===== src/rtl/pc_sequencer_pkg.sv =====
// Shared definitions for the fetch-stage PC sequencer: FSM encoding and default
// reset / exception addresses.
package pc_sequencer_pkg;

  typedef enum logic {
    ST_RUN    = 1'b0,
    ST_HALTED = 1'b1
  } seq_state_e;

  localparam logic [31:0] DEFAULT_RESET_ADDR = 32'h0000_0000;
  localparam logic [31:0] DEFAULT_EXC_VECTOR = 32'h0000_0080;

endpackage


===== src/rtl/pc_sequencer_ras_stack.sv =====
// Circular return-address stack: a full push overwrites the oldest entry and
// the count saturates at DEPTH.
module ras_stack
  import pc_sequencer_pkg::*;
#(
  parameter int unsigned W     = 32,
  parameter int unsigned DEPTH = 4
) (
  input  logic                         i_clk,
  input  logic                         i_reset,
  input  logic                         i_clear,
  input  logic                         i_push,
  input  logic                         i_pop,
  input  logic                         i_replace,
  input  logic [W-1:0]                 i_data,
  output logic [W-1:0]                 o_top,
  output logic [$clog2(DEPTH+1)-1:0]   o_count,
  output logic                         o_empty
);

  localparam int unsigned PTR_W = $clog2(DEPTH);
  localparam int unsigned CNT_W = $clog2(DEPTH+1);

  logic [W-1:0]     mem_q [DEPTH];
  logic [PTR_W-1:0] ptr_q, ptr_d;
  logic [CNT_W-1:0] cnt_q, cnt_d;
  logic [PTR_W-1:0] top_idx;

  // ptr_q is the next free slot; the top of stack sits just below it.
  assign top_idx = ptr_q - PTR_W'(1);
  assign o_top   = mem_q[top_idx];
  assign o_count = cnt_q;
  assign o_empty = (cnt_q == '0);

  always_comb begin
    ptr_d = ptr_q;
    cnt_d = cnt_q;
    if (i_clear) begin
      ptr_d = '0;
      cnt_d = '0;
    end else if (i_push) begin
      ptr_d = ptr_q + PTR_W'(1);
      if (cnt_q != CNT_W'(DEPTH)) cnt_d = cnt_q + CNT_W'(1);
    end else if (i_pop && !o_empty) begin
      ptr_d = top_idx;
      cnt_d = cnt_q - CNT_W'(1);
    end
  end

  always_ff @(posedge i_clk) begin
    if (i_reset) begin
      ptr_q <= '0;
      cnt_q <= '0;
    end else begin
      ptr_q <= ptr_d;
      cnt_q <= cnt_d;
    end
  end

  always_ff @(posedge i_clk) begin
    if (!i_reset && !i_clear) begin
      if (i_push)         mem_q[ptr_q]   <= i_data;
      else if (i_replace) mem_q[top_idx] <= i_data;
    end
  end

endmodule


===== src/rtl/pc_sequencer.sv =====
// Fetch-stage PC sequencer: sequential stepping plus exception, halt, stall and
// jump/call/return redirects, with a small return-address stack.
module pc_sequencer
  import pc_sequencer_pkg::*;
#(
  parameter int unsigned        ADDR_W     = 32,
  parameter int unsigned        INST_BYTES = 4,
  parameter logic [ADDR_W-1:0]  RESET_ADDR = ADDR_W'(DEFAULT_RESET_ADDR),
  parameter logic [ADDR_W-1:0]  EXC_VECTOR = ADDR_W'(DEFAULT_EXC_VECTOR),
  parameter int unsigned        RAS_DEPTH  = 4
) (
  input  logic                           i_clk,
  input  logic                           i_reset,
  input  logic                           i_jump,
  input  logic [ADDR_W-1:0]              i_jump_addr,
  input  logic                           i_call,
  input  logic                           i_ret,
  input  logic                           i_exc,
  input  logic                           i_stall,
  input  logic                           i_halt,
  input  logic                           i_resume,
  output logic [ADDR_W-1:0]              o_pc,
  output logic [ADDR_W-1:0]              o_pc4,
  output logic [ADDR_W-1:0]              o_epc,
  output logic                           o_halted,
  output logic [$clog2(RAS_DEPTH+1)-1:0] o_ras_count,
  output logic                           o_ras_underflow
);

  localparam logic [ADDR_W-1:0] STEP = ADDR_W'(INST_BYTES);

  seq_state_e        state_q, state_d;
  logic [ADDR_W-1:0] pc_q, pc_d, pc4_q, epc_q, epc_d;
  logic              uf_q, uf_d;

  logic              ras_clear, ras_push, ras_pop, ras_replace, ras_empty;
  logic [ADDR_W-1:0] ras_top;

  ras_stack #(
    .W     (ADDR_W),
    .DEPTH (RAS_DEPTH)
  ) u_ras (
    .i_clk     (i_clk),
    .i_reset   (i_reset),
    .i_clear   (ras_clear),
    .i_push    (ras_push),
    .i_pop     (ras_pop),
    .i_replace (ras_replace),
    .i_data    (pc4_q),
    .o_top     (ras_top),
    .o_count   (o_ras_count),
    .o_empty   (ras_empty)
  );

  always_comb begin
    state_d     = state_q;
    pc_d        = pc_q;
    epc_d       = epc_q;
    uf_d        = 1'b0;
    ras_clear   = 1'b0;
    ras_push    = 1'b0;
    ras_pop     = 1'b0;
    ras_replace = 1'b0;
    if (i_exc) begin
      pc_d      = EXC_VECTOR;
      epc_d     = pc_q;
      ras_clear = 1'b1;
      state_d   = ST_RUN;
    end else if (state_q == ST_HALTED || i_halt) begin
      // Resume only counts when halt is not re-asserted in the same cycle.
      if (state_q == ST_RUN)  state_d = ST_HALTED;
      else if (i_resume && !i_halt) state_d = ST_RUN;
    end else if (i_stall) begin
      pc_d = pc_q;
    end else if (i_jump) begin
      pc_d = (i_ret && !ras_empty) ? ras_top : i_jump_addr;
      if (i_call && i_ret) begin
        ras_replace = !ras_empty;
        ras_push    = ras_empty;
        uf_d        = ras_empty;
      end else if (i_call) begin
        ras_push = 1'b1;
      end else if (i_ret) begin
        ras_pop = 1'b1;
        uf_d    = ras_empty;
      end
    end else begin
      pc_d = pc_q + STEP;
    end
  end

  always_ff @(posedge i_clk) begin
    if (i_reset) begin
      state_q <= ST_RUN;
      pc_q    <= RESET_ADDR;
      pc4_q   <= RESET_ADDR + STEP;
      epc_q   <= '0;
      uf_q    <= 1'b0;
    end else begin
      state_q <= state_d;
      pc_q    <= pc_d;
      pc4_q   <= pc_d + STEP;
      epc_q   <= epc_d;
      uf_q    <= uf_d;
    end
  end

  assign o_pc            = pc_q;
  assign o_pc4           = pc4_q;
  assign o_epc           = epc_q;
  assign o_halted        = (state_q == ST_HALTED);
  assign o_ras_underflow = uf_q;

endmodule


===== config.mk =====
export PLATFORM = asap7
export DESIGN_NAME = pc_sequencer
export DESIGN_NICKNAME = d
export VERILOG_FILES = /design/src/rtl/pc_sequencer_pkg.sv /design/src/rtl/pc_sequencer_ras_stack.sv /design/src/rtl/pc_sequencer.sv
export SDC_FILE = /design/constraint.sdc
export NUM_CORES = 1
export LEC_CHECK = 0
export ABC_AREA = 1
export BUFFER_PORTS_ARGS = -buffer_cell BUFx2_ASAP7_75t_R
export CORE_UTILIZATION = 35
export CORNER = BC
export DETAILED_ROUTE_END_ITERATION = 8
export MAX_ROUTING_LAYER = M5
export PLACE_DENSITY_LB_ADDON = 0.1
export SYNTH_ARGS = -nofsm -noshare
export SYNTH_HDL_FRONTEND = slang
export SYNTH_SLANG_ARGS = --single-unit

===== constraint.sdc =====
# times in ps, capacitances in fF
create_clock -name i_clk -period 385 [get_ports i_clk]
set_input_delay 77 -clock i_clk [delete_from_list [all_inputs] [get_ports i_clk]]
set_output_delay 77 -clock i_clk [all_outputs]
set_load 1 [all_outputs]

=== Yosys cells after proc, flatten, opt, wreduce, memory -nomap -nowiden ===
Memory sizes are Yosys's and may differ from the RTL's.
Cells that the tools add are included.

* Flip-flop bits (word level): 103
* Memory bits (writable): 128
* Output and inout port bits: 101
* Input port bits: 41
* Word-level logic and storage cells: 78
* Memories kept: 1

{| class="wikitable"
|+ Memory list
! memory !! words !! width !! read ports !! clocked after memory_dff !! wr ports !! RTL line !! text
|-
| u_ras.mem_q || 4 || 32 || 1 || 0 || 1 || pc_sequencer_ras_stack.sv:24 || <nowiki>logic [W-1:0] mem_q [DEPTH];</nowiki>
|}

* Reduce and logical (&&, ||, !) cells: 17
* Multiplexer cells: 44
* Bitwise gates (word level): 1
* $add $sub $neg: 6
* Eq/ne operators: 2

{| class="wikitable"
|+ Operator list
! operator !! count
|-
| 32-bit 2-to-1 mux || 6
|-
| 32-bit by 3-bit adder with 32-bit output, second input constant || 2
|-
| 1-bit 2-to-1 mux || 32
|-
| 32-bit OR reduction || 1
|-
| 3-bit 2-to-1 mux || 3
|-
| 2-bit 2-to-1 mux || 3
|-
| 1-bit logical AND || 5
|-
| 5-bit OR reduction || 1
|-
| 1-bit zero test || 4
|-
| 2-bit OR reduction || 2
|-
| 3-bit by 1-bit adder with 3-bit output, second input constant || 1
|-
| 3-bit zero test || 1
|-
| 3-bit != test, second input constant || 1
|-
| 3-bit by 1-bit subtractor with 3-bit output, second input constant || 1
|-
| 2-bit by 1-bit adder with 2-bit output, second input constant || 1
|-
| 2-bit by 1-bit != test with 1-bit output, second input constant || 1
|-
| 2-bit AND reduction || 1
|-
| 2-bit nonzero test || 1
|-
| 2-bit by 1-bit subtractor with 2-bit output, second input constant || 1
|-
| 1-bit logical OR || 1
|-
| 1-bit NOT || 1
|}

=== Longest topological paths before layout ===
Gate-level depths: netlist of run 1.

* Depth in word-level cells: 13
* Mapped depth: 17
* Depth with buffers taken out: 16

=== By module ===
Synthesis of run 1 repeated with hierarchy kept, for this count alone.

* Cells, all modules: 1862
* Area total of the unflattened synthesis: 227.740 um2

{| class="wikitable"
|+ By module, submodules not included
! module !! cells each !! area each (um2) !! instances !! sequential area each (um2)
|-
| ras_stack || 902 || 121.539 || 1 || 38.783
|-
| pc_sequencer || 960 || 106.201 || 1 || 27.994
|}

=== Worst setup path after synthesis of run 1 ===
No wires, ideal clock.

* Path type: input -> register
* Start point: input i_halt
* End point: register pc4_q[23], in the netlist o_pc4[23]
* Path buffers: 2
* Data arrival time: 287.2 ps
* Required time: 373.6 ps
* Setup time: 11.4 ps
* Path slack: 86.4 ps
* Stages on the path: 12
* Cells stage by stage: NOR2x1 NAND2x2 BUFx4f BUFx3 AOI21x1 AOI21x1 NAND2x1 NOR2x1 NAND3x2 NOR2x2 XOR2x2 NOR2x2

* Longest elaborated chain between the ends: 4

{| class="wikitable"
|+ RTL lines
! element !! RTL line !! text
|-
| start, declared || pc_sequencer.sv:20 || <nowiki>input logic i_halt,</nowiki>
|-
| 1-bit logical OR || pc_sequencer.sv:69 || <nowiki>end else if (state_q == ST_HALTED || i_halt) begin</nowiki>
|-
| 32-bit 2-to-1 mux || pc_sequencer.sv:69 ||
|-
| 32-bit 2-to-1 mux || pc_sequencer.sv:64 || <nowiki>if (i_exc) begin</nowiki>
|-
| 32-bit by 3-bit adder with 32-bit output || pc_sequencer.sv:102 || <nowiki>pc4_q <= pc_d + STEP;</nowiki>
|-
| end signal, assigned || pc_sequencer.sv:96 || <nowiki>pc4_q <= RESET_ADDR + STEP;</nowiki>
|-
| end signal, assigned || pc_sequencer.sv:102 ||
|-
| end, declared || pc_sequencer.sv:33 || <nowiki>logic [ADDR_W-1:0] pc_q, pc_d, pc4_q, epc_q, epc_d;</nowiki>
|}

Every way passes these cells.
A chain may end at the register's enable or synchronous reset.

=== Worst setup path after layout of run 1 ===
* Start point: register u_ras.ptr_q[1]
* End point: register pc4_q[23], in the netlist o_pc4[23]

* Longest elaborated chain between the ends: 8

{| class="wikitable"
|+ RTL lines
! element !! RTL line !! text
|-
| start, declared || pc_sequencer_ras_stack.sv:25 || <nowiki>logic [PTR_W-1:0] ptr_q, ptr_d;</nowiki>
|-
| start signal, assigned || pc_sequencer_ras_stack.sv:55 || <nowiki>ptr_q <= ptr_d;</nowiki>
|-
| 2-bit by 1-bit subtractor with 2-bit output || pc_sequencer_ras_stack.sv:30 || <nowiki>assign top_idx = ptr_q - PTR_W'(1);</nowiki>
|-
| memory read 4 x 32 bit || n/a ||
|-
| 32-bit 2-to-1 mux || pc_sequencer.sv:76 || <nowiki>pc_d = (i_ret && !ras_empty) ? ras_top : i_jump_addr;</nowiki>
|-
| 32-bit 2-to-1 mux || pc_sequencer.sv:75 || <nowiki>end else if (i_jump) begin</nowiki>
|-
| 32-bit 2-to-1 mux || pc_sequencer.sv:73 || <nowiki>end else if (i_stall) begin</nowiki>
|-
| 32-bit 2-to-1 mux || pc_sequencer.sv:69 ||
|-
| 32-bit 2-to-1 mux || pc_sequencer.sv:64 ||
|-
| 32-bit by 3-bit adder with 32-bit output || pc_sequencer.sv:102 ||
|}

Every way passes these cells.

==> summary.md, run 1 <==
| Metric | Value |
|---|---|
| Unrepaired setup endpoints after global routing | false |
| Library cells used by synthesis | 36 |
| Most common cell on crit path | NOR2x2 |
| Clk_skew | a little under 7 ps |
| Clock insertion delay at the later pin of the skew report | between 60 and 70 ps |
| Critical-path cell list | AND2x4 -> NOR2x2 -> INVx2 -> NOR2x1 -> OAI21x1 -> AOI21x1 -> NAND3x1 -> NOR2x2 -> NAND3x2 -> NOR2x2 -> XOR2x2 -> NOR2x2 |
| Port Buffers | ~140 |
| Post-route minimum period | 339.4 ps |
| Slew @ Worst Pin | 128.9 ps |
| CP max FO | 15 |
| Die W | 25.27 um |
| Synth Flop Type | DFFHQNx1 |
| Final hold vios | 0 |
| Setup CP Type | register to register |
| Total track usage | 11.41% |
| Post-route setup TNS | 0 ps |
| Vias post-DR | 13020 |
| Fin cells | between 1500 and 2000 |
| R2R depth | 12 |
| CTS-repair resized insts | 0 |
| Yosys Warn Count | 1 |
| R2R Path End | o_pc4[23] |
| Via density | about 7 |
| Num CTS Buffers | 15 |
| Ports | 142 |
| Post-Syn Area per Cell | about 0.12 um^2 |
| CTS tree | done |
| Die height | 25.27 um |
| Status | finished, final reports clean |
| Post-synth net total | around 1600 |
| Final wirelength | 4.730 mm |
| Post-Syn Instances | roughly 1600 |
| Commonest non-fill, non-tap cell in the layout | NOR2x1 |
| Post-synthesis sequential area ratio | about a third |
| Fin crit share | around 88% |
| Initial Util | between 30% and 40% |
| Hold EP | o_halted |
| Die area | 638.5 um^2 |
| Fin util | 38.65% |
| Worst Path Buf+Inv | 1 |
| FF-to-FF Start | u_ras.ptr_q[1] |
| Postcts setup bufs | 0 |
| TritonRoute pass-1 iters | 4 |
| Slew Limit Fails | 0 |
| Hold WC Path Type | primary input to register |
| Commonest cells after routing, fill and taps aside | NOR2x1, DFFHQNx1, INVx1, AO21x1, NAND2x1 |
| Routed Antenna Nets | 0 |
| Peak VDD IR | 0.003688 V |
| CP Launch Type | register |
| Global-route wire length before repair | 7.003 mm |
| Fraction of layout cells with a size suffix above 1 | about 24% |
| Min-Delay Path Depth | 3 |
| Clock Pin Slew Worst Setup and Hold Paths | 13 ps |
| H-tree depth | 1 |
| Clk root buf | BUFx8 |
| Crit path capture type | register |
| Remaining global-route overflow | 0 |
| Core Area | about 530 um^2 |
| Placed Cells | approximately 1800 |
| Worst EP required | 438 ps |
| Power Total | 2.002 mW |
| WHS | 26.64 ps |
| Max stage delay on crit path | 59 ps |
| DRC Markers | 0 |
| Clock Path Buffers | 3 |
| Vias in the first global route | 11920 |
| F_max | 2946 MHz |
| Ys async rst share | 0% |
| Clock Sinks | 229 |
| Family with the most delay on the worst path | simple AND/OR/NAND/NOR gates |
| Hold_buf cts | 0 |
| Gpl congestion | 0.6194 |
| Average wire per standard cell | 2.533 um |
| WP data arrival | between 300 and 400 ps |
| Max-cap viol count | 0 |
| Final setup viols | 0 |
| Largest net degree at the start of global routing | 64 |
| Post-synthesis cell area | ~190 um^2 |
| Nets | 1733 |
| DRT iter0 DRCs | 206 |
| Ant. Diodes | 0 |
| Detailed placement HPWL | 3.616 mm |
| Yosys reg bits | around 230 |
| Worst hold start | i_halt |
| Layout area overhead | 8.687% |
| Crit-path slowest cell | DFFHQNx1 |
| Rows | 85 |
| Leak Pwr | 126.5 nW |
| Pwr/cell area | 9719 mW/mm^2 |
| Setup slack, reg-to-reg | about 46 ps |
| Worst slew margin | about three fifths |
[state kept, by name, summed over array words and instances (netlist names)]
register	cells
o_epc	32
o_halted	1
o_pc	32
o_pc4	30
o_ras_underflow	1
u_ras.mem_q	128
u_ras.o_count	3
u_ras.ptr_q	2
[cells in the mapped netlist, types with 3 or more instances]
master	instances	area [um^2]
INVx1	213	9.317
NOR2x2	18	2.624
BUFx4f	10	1.166
AOI22x1	16	2.333
BUFx3	12	1.050
XOR2x2	7	1.123
NOR2x1	281	24.58
BUFx2	49	3.572
NAND2x1	144	12.60
NOR3x1	5	0.8019
AO21x1	191	16.71
DFFHQNx1	229	66.78
OAI22x1	3	0.4374
INVx2	9	0.5249
NAND3x1	24	3.849
AO22x1	3	0.3937
OAI21x1	62	7.232
OA21x2	107	10.92
AOI21x1	102	11.90
AND2x2	36	3.149
BUFx6f	16	2.333
AND3x1	17	1.487
OR2x2	4	0.3499
NAND2x2	14	2.041
OA22x2	3	0.4374
[layout make-up]
type | instances | area [um^2]
Tap cell | 170 | 4.957
Timing Repair Buffer | 174 | 13.87
Fill cell | 2755 | 326.9
Clock buffer | 21 | 5.453
Inverter | 225 | 10.09
Sequential cell | 229 | 66.79
Multi-Input combinational cell | 1046 | 104.6
Clock inverter | 2 | 0.2187
[power breakdown]
| group | internal, mW | leakage (nW) | switching, mW |
|---|---|---|---|
| logic | 0.118 | 87.7 | 0.132 |
| clock network | 0.400 | 5.55 | 0.339 |
| registers | 0.971 | 33.2 | 0.0408 |
| total | 1.49 | 126 | 0.512 |
[metal layers]
| layer | up-vias | GRT usage, % | wire, um |
|---|---|---|---|
| M1 | 5226 | - | - |
| M4 | 94 | 1.285 | 198 |
| M2 | 7282 | 22.08 | 2172 |
| M7 | - | - | 0 |
| M3 | 413 | 17.64 | 2268 |
| M5 | 0 | 1.439 | 91 |
| M6 | 0 | - | 0 |
[stage by stage]
stage | instance area (um^2) | worst slack, ps
2_1_floorplan | 189.5 | 86.42
3_3_place_gp | 200.3 | 41.55
3_5_place_dp | 200.3 | 44.25
4_1_cts | 206.0 | 50.21
5_1_grt | 206.0 | 33.64
6_report | 206.0 | 45.61
[worst max path at each step]
stage	from	end	slack, ps	cells after the start
global placement	i_ret	o_pc4[13]	42	14
finish	u_ras.ptr_q[1]	o_pc4[23]	46	12
global route	u_ras.ptr_q[1]	o_pc4[23]	34	12
CTS	u_ras.ptr_q[1]	o_pc4[23]	50	12
floorplan	i_halt	o_pc4[23]	86	12
detailed placement	i_ret	o_pc4[23]	44	13
[worst register-to-register path: cells and delay by family (launching register included)]
family	cells	stage delay, ps
simple gates	8	187
flops	1	59
compound gates	2	29
xor+xnor	1	27
buf+inv	1	25
[cell families (layout without fill, tap and decap cells)]
family	Yosys count	count (layout)	synth area share [%]
simple gates	548	548	27.66
compound gates	489	489	26.71
buf+inv	312	422	9.602
flops	229	229	35.24
xor+xnor	8	8	0.6771
fa+ha+maj	1	1	0.1077
No activity file was read; power rests on OpenSTA's default activity.
==> run 2: changes to the inputs <==
--- a/config.mk
+++ b/config.mk
@@ -9,6 +9,7 @@
 export BUFFER_PORTS_ARGS = -buffer_cell BUFx2_ASAP7_75t_R
 export CORE_UTILIZATION = 35
 export CORNER = BC
+export CTS_BUF_LIST = BUFx16f_ASAP7_75t_R
 export DETAILED_ROUTE_END_ITERATION = 8
 export MAX_ROUTING_LAYER = M5
 export PLACE_DENSITY_LB_ADDON = 0.1
==> run 2 against run 1 <==
Net effect: global-route usage about the same; combinational power about the same; final cell count unchanged; clock power decreased by 4.1%; sequential share of layout area increased by 0.051 points; clock-buffer cell count decreased by 6; largest cell class unchanged.
==> summary.md, run 2 (synthesis gave the netlist of run 1 again) <==
| Metric | Value |
|---|---|
| Status | finished, final reports clean |
| Hold EP | o_halted |
| F_max | 2951 MHz (+0.16%) |
| Area of the multi-input gates | 104.6 um^2 (unchanged) |
| Final setup viols | 0 (unchanged) |
| Max-cap viol count | 0 (unchanged) |
| Clock Path Buffers | 3 (unchanged) |
| TritonRoute pass-1 iters | 4 (unchanged) |
| Largest net degree at the start of global routing | 64 (unchanged) |
| Ant. Diodes | 0 (unchanged) |
| Vias post-DR | 12990 (-0.23%) |
| DRT iter0 DRCs | 212 (+2.9%) |
| Commonest non-fill, non-tap cell in the layout | NOR2x1 |
| Largest register by flop count | u_ras.mem_q |
| Die height | 25.27 um (unchanged) |
| Setup slack, reg-to-reg | 46 ps (about the same) |
| Min-Delay Path Depth | 3 (unchanged) |
| Slew Limit Fails | 0 (unchanged) |
| WHS | 35.87 ps (+9.234 ps) |
| Gpl congestion | 0.6194 (unchanged) |
| Clk_skew | 6.114 ps (-0.6088 ps) |
| Average wire per standard cell | 2.535 um (about the same) |
| R2R Path End | o_pc4[23] |
| Final wirelength | 4.733 mm (about the same) |
| Peak VDD IR | 0.003317 V (-10%) |
| Clock insertion delay at the later pin of the skew report | 57 ps (-10 ps) |
| Register area | 66.79 um^2 (unchanged) |
| Crit path capture type | register |
| Rows | 85 (unchanged) |
| Hold_buf cts | 0 (unchanged) |
| Final hold vios | 0 (unchanged) |
| Global-route wire length before repair | 7.001 mm (about the same) |
| Die area | 638.5 um^2 (unchanged) |
| Layout area overhead | 8.517% |
| Via density | 6.955 (-0.23%) |
| Final design area excluding fillers | 205.6 um^2 (-0.16%) |
| Remaining global-route overflow | 0 (unchanged) |
| CP Launch Type | register |
| Worst slew margin | 60.33% (+0.61 points) |
| Setup CP Type | register to register |
| DRC Markers | 0 (unchanged) |
| Post-route minimum period | 338.8 ps (-0.5553 ps) |
| H-tree depth | 1 (unchanged) |
| Worst hold start | i_halt |
| Final setup margin | 46.17 ps (+0.5553 ps) |
| Postcts setup bufs | 0 (unchanged) |
| Nets | 1733 (unchanged) |
| CTS-repair resized insts | 0 (unchanged) |
| Initial Util | 35.56% (unchanged) |
| Vias in the first global route | 11910 (-0.092%) |
| Fin crit share | 88.01% (-0.14 points) |
| WP data arrival | 382 ps (-10 ps) |
| Core Area | 532.9 um^2 (unchanged) |
| Die W | 25.27 um (unchanged) |
| Hold WC Path Type | primary input to register |
| Fill cell count | 2760 (+0.18%) |
| Placed instance area | 200.3 um^2 (unchanged) |
| Commonest cells after routing, fill and taps aside | NOR2x1, DFFHQNx1, INVx1, AO21x1, NAND2x1 |
| Total track usage | 11.39% (-0.014 points) |
| Pwr/cell area | 9586 mW/mm^2 (-1.4%) |
| Post-route setup TNS | 0 ps (unchanged) |
| Slew @ Worst Pin | 127.0 ps (-1.942 ps) |
| Port Buffers | 141 (unchanged) |
| CTS tree | done |
| Fraction of layout cells with a size suffix above 1 | 23.98% (-0.12 points) |
| Unrepaired setup endpoints after global routing | false |
| Detailed placement HPWL | 3.616 mm (unchanged) |
| Worst EP required | 429 ps (-9 ps) |
| Clock Pin Slew Worst Setup and Hold Paths | 12 ps (about the same) |
| R2R depth | 12 (unchanged) |
| Pre-CTS setup slack | 44.25 ps (unchanged) |
| Clock Sinks | 229 (unchanged) |
| Leak Pwr | 126.1 nW (-0.25%) |
| Max reg flops | 128 (unchanged) |
| Num CTS Buffers | 15 (unchanged) |
| Clk root buf | BUFx16f |
| Ports | 142 (unchanged) |
| FF-to-FF Start | u_ras.ptr_q[1] |
| CP max FO | 15 (unchanged) |
| Routed Antenna Nets | 0 (unchanged) |
==> run 2: changes by cell type in the layout (fill, tap and decap cells not counted), sizes merged <==
cell  previous run  this run
BUF            195       189
INV            227       233
==> run 2: how the worst max path moves through the flow <==
| stage | startpoint | to | slack, ps | depth (start not counted) |
|---|---|---|---|---|
| finish | u_ras.ptr_q[1] | o_pc4[23] | 46 | 12 |
| CTS | u_ras.ptr_q[1] | o_pc4[23] | 51 | 12 |
| global placement | i_ret | o_pc4[13] | 42 | 14 |
| floorplan | i_halt | o_pc4[23] | 86 | 12 |
| detailed placement | i_ret | o_pc4[23] | 44 | 13 |
| global route | u_ras.ptr_q[1] | o_pc4[23] | 32 | 12 |
==> run 2: through the flow <==
stage	cells	util, %	power, mW
after detailed placement	1844	37.58	1.292
after CTS	1867	38.59	1.983
after floorplan	1587	-	1.239
after global placement	1844	37.58	1.292
final	1867	38.59	1.971
after global routing	1867	38.59	2.020
==> run 2: worst max-delay path, stage by stage, from the launching register on <==
cell and delay [ps]:
DFFHQNx1 59, AND2x4 35, NOR2x2 30, INVx2 22, NOR2x1 14, OAI21x1 12
AOI21x1 16, NAND3x1 24, NOR2x2 23, NAND3x2 27, NOR2x2 20, XOR2x2 26
NOR2x2 7
==> run 2: final cells by class <==
type / count / area share (%)
inverters: 225 / 4.906
multi-input cells: 1046 / 50.86
clock inverters: 8 / 0.2623
flip-flops and latches: 229 / 32.48
clock buffers: 15 / 2.340
well taps: 170 / 2.411
repair buffers: 174 / 6.743
==> run 2: metal layers <==
layer	routed length, um	up-vias	track usage [%]
M1	-	5226	-
M2	2185	7249	22.11
M7	0	-	-
M4	189	94	1.237
M6	0	0	-
M5	90	0	1.414
M3	2268	416	17.62
==> run 2: where the power goes <==
group	leakage [nW]	internal, mW	total, mW	switching (mW)
logic	87.7	0.118	0.250	0.132
clock network	5.23	0.365	0.709	0.344
registers	33.2	0.971	1.01	0.0407
==> run 3: changes to the inputs <==
--- a/config.mk
+++ b/config.mk
@@ -5,14 +5,13 @@
 export SDC_FILE = /design/constraint.sdc
 export NUM_CORES = 1
 export LEC_CHECK = 0
-export ABC_AREA = 1
 export BUFFER_PORTS_ARGS = -buffer_cell BUFx2_ASAP7_75t_R
 export CORE_UTILIZATION = 35
 export CORNER = BC
 export CTS_BUF_LIST = BUFx16f_ASAP7_75t_R
 export DETAILED_ROUTE_END_ITERATION = 8
 export MAX_ROUTING_LAYER = M5
-export PLACE_DENSITY_LB_ADDON = 0.1
+export PLACE_DENSITY_LB_ADDON = 0.08
 export SYNTH_ARGS = -nofsm -noshare
 export SYNTH_HDL_FRONTEND = slang
 export SYNTH_SLANG_ARGS = --single-unit
==> run 3 against run 2 <==
Net effect: clock skew grew 0.85 ps; largest cell class unchanged; highest routed layer unchanged; area after synthesis shrank 8.4%; total power rose by 3.5%.
==> summary.md, run 3 <==
| Metric | Value |
|---|---|
| Library cells used by synthesis | 40 (+11%) |
| Final wirelength | 4.519 mm (-4.5%) |
| Commonest non-fill, non-tap cell in the layout | DFFHQNx1 |
| CP Launch Type | register |
| Post-synth top area share | 38.46% (+3.2 points) |
| Logic pwr share | 13.3% (+0.6 points) |
| Power Total | 2.041 mW (+3.5%) |
| Port Buffers | 141 (unchanged) |
| Hold WC Path Type | primary input to register |
| Nets | 1535 (-11%) |
| Initial Util | 35.33% (-0.23 points) |
| Clk_skew | 6.965 ps (+0.8508 ps) |
| Postcts setup bufs | 0 (unchanged) |
| Ports | 142 (unchanged) |
| Leak Pwr | 133.5 nW (+5.8%) |
| WHS | 41.07 ps (+5.196 ps) |
| Worst Path Buf+Inv | 3 (+2) |
| CTS tree | done |
| Max stage delay on crit path | 47 ps (-12 ps) |
| Remaining global-route overflow | 0 (unchanged) |
| Fraction of layout cells with a size suffix above 1 | 40.56% (+17 points) |
| Ys async rst share | 0% (unchanged) |
| Post-synth net total | 1424 (-13%) |
| Peak VDD IR | 0.004219 V (+27%) |
| Fin util | 39.15% (+0.56 points) |
| Max-cap viol count | 0 (unchanged) |
| CP max FO | 43 (+28) |
| Yosys Warn Count | 1 (unchanged) |
| Die W | 24.27 um (-3.9%) |
| Average wire per standard cell | 2.717 um (+7.2%) |
| Top cells by count, synth | DFFHQNx1, NAND2x1, OA21x2, INVx1, BUFx2 |
| Final hold vios | 0 (unchanged) |
| Vias post-DR | 12540 (-3.4%) |
| TritonRoute pass-1 iters | 4 (unchanged) |
| Fin crit share | 92.45% (+4.4 points) |
| Largest register by flop count | u_ras.mem_q |
| Commonest cells after routing, fill and taps aside | DFFHQNx1, NAND2x1, OA21x2, INVx1, BUFx2 |
| Die height | 24.27 um (-3.9%) |
| Clk pwr share | 36.9% (+0.9 points) |
| Family with the most delay on the worst path | simple AND/OR/NAND/NOR gates |
| Global-route wire length before repair | 6.597 mm (-5.8%) |
| Clock Sinks | 229 (unchanged) |
| H-tree depth | 1 (unchanged) |
| Gpl congestion | 0.6104 (-1.5%) |
| Detailed placement HPWL | 3.301 mm (-8.7%) |
| Clock insertion delay at the later pin of the skew report | 58 ps (about the same) |
| Post-route minimum period | 355.9 ps (+17.10 ps) |
| WP data arrival | 402 ps (+19 ps) |
| Post-Syn Area per Cell | 0.1256 um^2 (+5.2%) |
| Crit-path slowest cell | DFFHQNx2 |
| Clk root buf | BUFx16f |
| Placed instance area | 186.5 um^2 (-6.9%) |
| Max reg flops | 128 (unchanged) |
| Internal power | 1.538 mW (+5.7%) |
| Ant. Diodes | 0 (unchanged) |
| Sw Pwr | 503.1 uW (-2.6%) |
| Final design area excluding fillers | 192.4 um^2 (-6.5%) |
| Worst slew margin | 62.74% (+2.4 points) |
| Slew Limit Fails | 0 (unchanged) |
| Yosys reg bits | 229 (unchanged) |
| Sequential share of power | 49.8% (-1.6 points) |
| Slew @ Worst Pin | 119.2 ps (-7.734 ps) |
| Routed Antenna Nets | 0 (unchanged) |
| Sw Ratio | 24.65% (-1.6 points) |
| DRT iter0 DRCs | 268 (+26%) |
| Status | finished, final reports clean |
| Num CTS Buffers | 15 (unchanged) |
| Clock Pin Slew Worst Setup and Hold Paths | 13 ps (about the same) |
| Worst EP required | 431 ps (+2 ps) |
| Critical-path cell list | BUFx6f -> INVx1 -> BUFx3 -> AO21x1 -> OA222x2 -> AO211x2 -> AOI21x1 -> AND5x1 -> AND4x1 -> AND3x1 -> OA21x2 |
| Setup CP Type | register to register |
| DRC Markers | 0 (unchanged) |
| Post-synthesis cell area | 173.6 um^2 (-8.4%) |
| Total track usage | 11.69% (+0.30 points) |
| Via density | 7.542 (+8.4%) |
| Core Area | 491.4 um^2 (-7.8%) |
| Post-route setup TNS | 0 ps (unchanged) |
| Fill cell count | 2459 (-11%) |
| F_max | 2810 MHz (-4.8%) |
| Synth area leader | DFFHQNx1 |
| Top post-synthesis cells by area | DFFHQNx1, NAND2x1, OA21x2 |
| Post-Syn Instances | 1382 (-13%) |
| Pwr/cell area | 10610 mW/mm^2 (+11%) |
| Synth Flop Type | DFFHQNx1 |
| Vias in the first global route | 11050 (-7.2%) |
| Die area | 589.1 um^2 (-7.7%) |
| Final setup viols | 0 (unchanged) |
| CTS-repair resized insts | 0 (unchanged) |
| Unrepaired setup endpoints after global routing | false |
| Crit path capture type | register |
| Rows | 82 (-3.5%) |
| Layout area overhead | 10.79% |
| Hold_buf cts | 0 (unchanged) |
| Clock Path Buffers | 3 (unchanged) |
| Largest net degree at the start of global routing | 63 (-1.6%) |
| Most frequent cell after synthesis | DFFHQNx1 |
| Post-synthesis sequential area ratio | 38.46% (+3.2 points) |
==> run 3: cell types whose count changed after synthesis, sizes merged, moves of 22 or more <==
cell   previous run  this run
OA211             1        81
OR4               1        23
OAI21            62        16
AOI21           102        12
OA21            107       176
NAND2           158       219
AND3             17        42
INV             225       159
OR3               0        30
NOR2            299        36
AO21            191        57
AND2             37        70
==> run 3: per-stage QoR <==
step           instances  setup slack (ps)
2_1_floorplan       1382             20.58
3_3_place_gp        1640             8.889
3_5_place_dp        1640             7.604
4_1_cts             1663             36.11
5_1_grt             1663             15.69
6_report            1663             29.07
==> run 3: metal layers <==
| metal | vias up | global-route usage, % | routed length (um) |
|---|---|---|---|
| M7 | - | - | 0 |
| M1 | 4898 | - | - |
| M2 | 6966 | 24.34 | 2217 |
| M4 | 93 | 2.100 | 290 |
| M5 | 0 | 1.368 | 85 |
| M3 | 585 | 16.13 | 1926 |
| M6 | 0 | - | 0 |
==> run 3: path summary, 6_finish.rpt <==
kind | start | endpoint | slack, ps | depth (start not counted)
max | u_ras.ptr_q[1] | o_pc4[31] | 29 | 11
min | i_halt | o_halted | 41 | 2
max reg2reg | u_ras.ptr_q[1] | o_pc4[31] | 29 | 11
min reg2reg | u_ras.mem_q[0][29] | u_ras.mem_q[0][29] | 44 | 2
==> run 3: final cells by class <==
| cell class | count | area (um^2) | share of cell area (%) |
|---|---|---|---|
| clock buffer | 17 | 5.453 | 2.835 |
| clock inverter | 6 | 0.4082 | 0.2122 |
| multi-input combinational | 893 | 92.32 | 48.00 |
| timing repair buffer | 195 | 15.64 | 8.133 |
| inverter | 159 | 6.955 | 3.616 |
| sequential | 229 | 66.79 | 34.72 |
| tap | 164 | 4.782 | 2.486 |
==> run 3: power groups by stage <==
stage,combinational [mW],sequential (mW),clock [mW]
floorplan,0.222,1.04,0
global placement,0.271,1.05,0
detailed placement,0.272,1.05,0
CTS,0.273,1.02,0.766
global route,0.286,1.02,0.788
finish,0.272,1.02,0.752
==> run 3: cells by family (layout without fill, tap and decap cells) <==
logic type / count (synthesis) / count (layout) / synth area share (%)
AND/OR/NAND/NOR: 470 / 470 / 24.62
buffers and inverters: 260 / 377 / 8.398
flip-flops: 229 / 229 / 38.46
XOR/XNOR: 17 / 17 / 1.579
adder cells (fa/ha/maj): 1 / 1 / 0.1176
AO/OA/AOI/OAI: 405 / 405 / 26.82
==> run 3: worst register-to-register path, delay by kind of cell (launching register included) <==
family	cells	stage delay, ps
simple gates	3	101
buf+inv	3	99
compound gates	5	101
flops	1	47
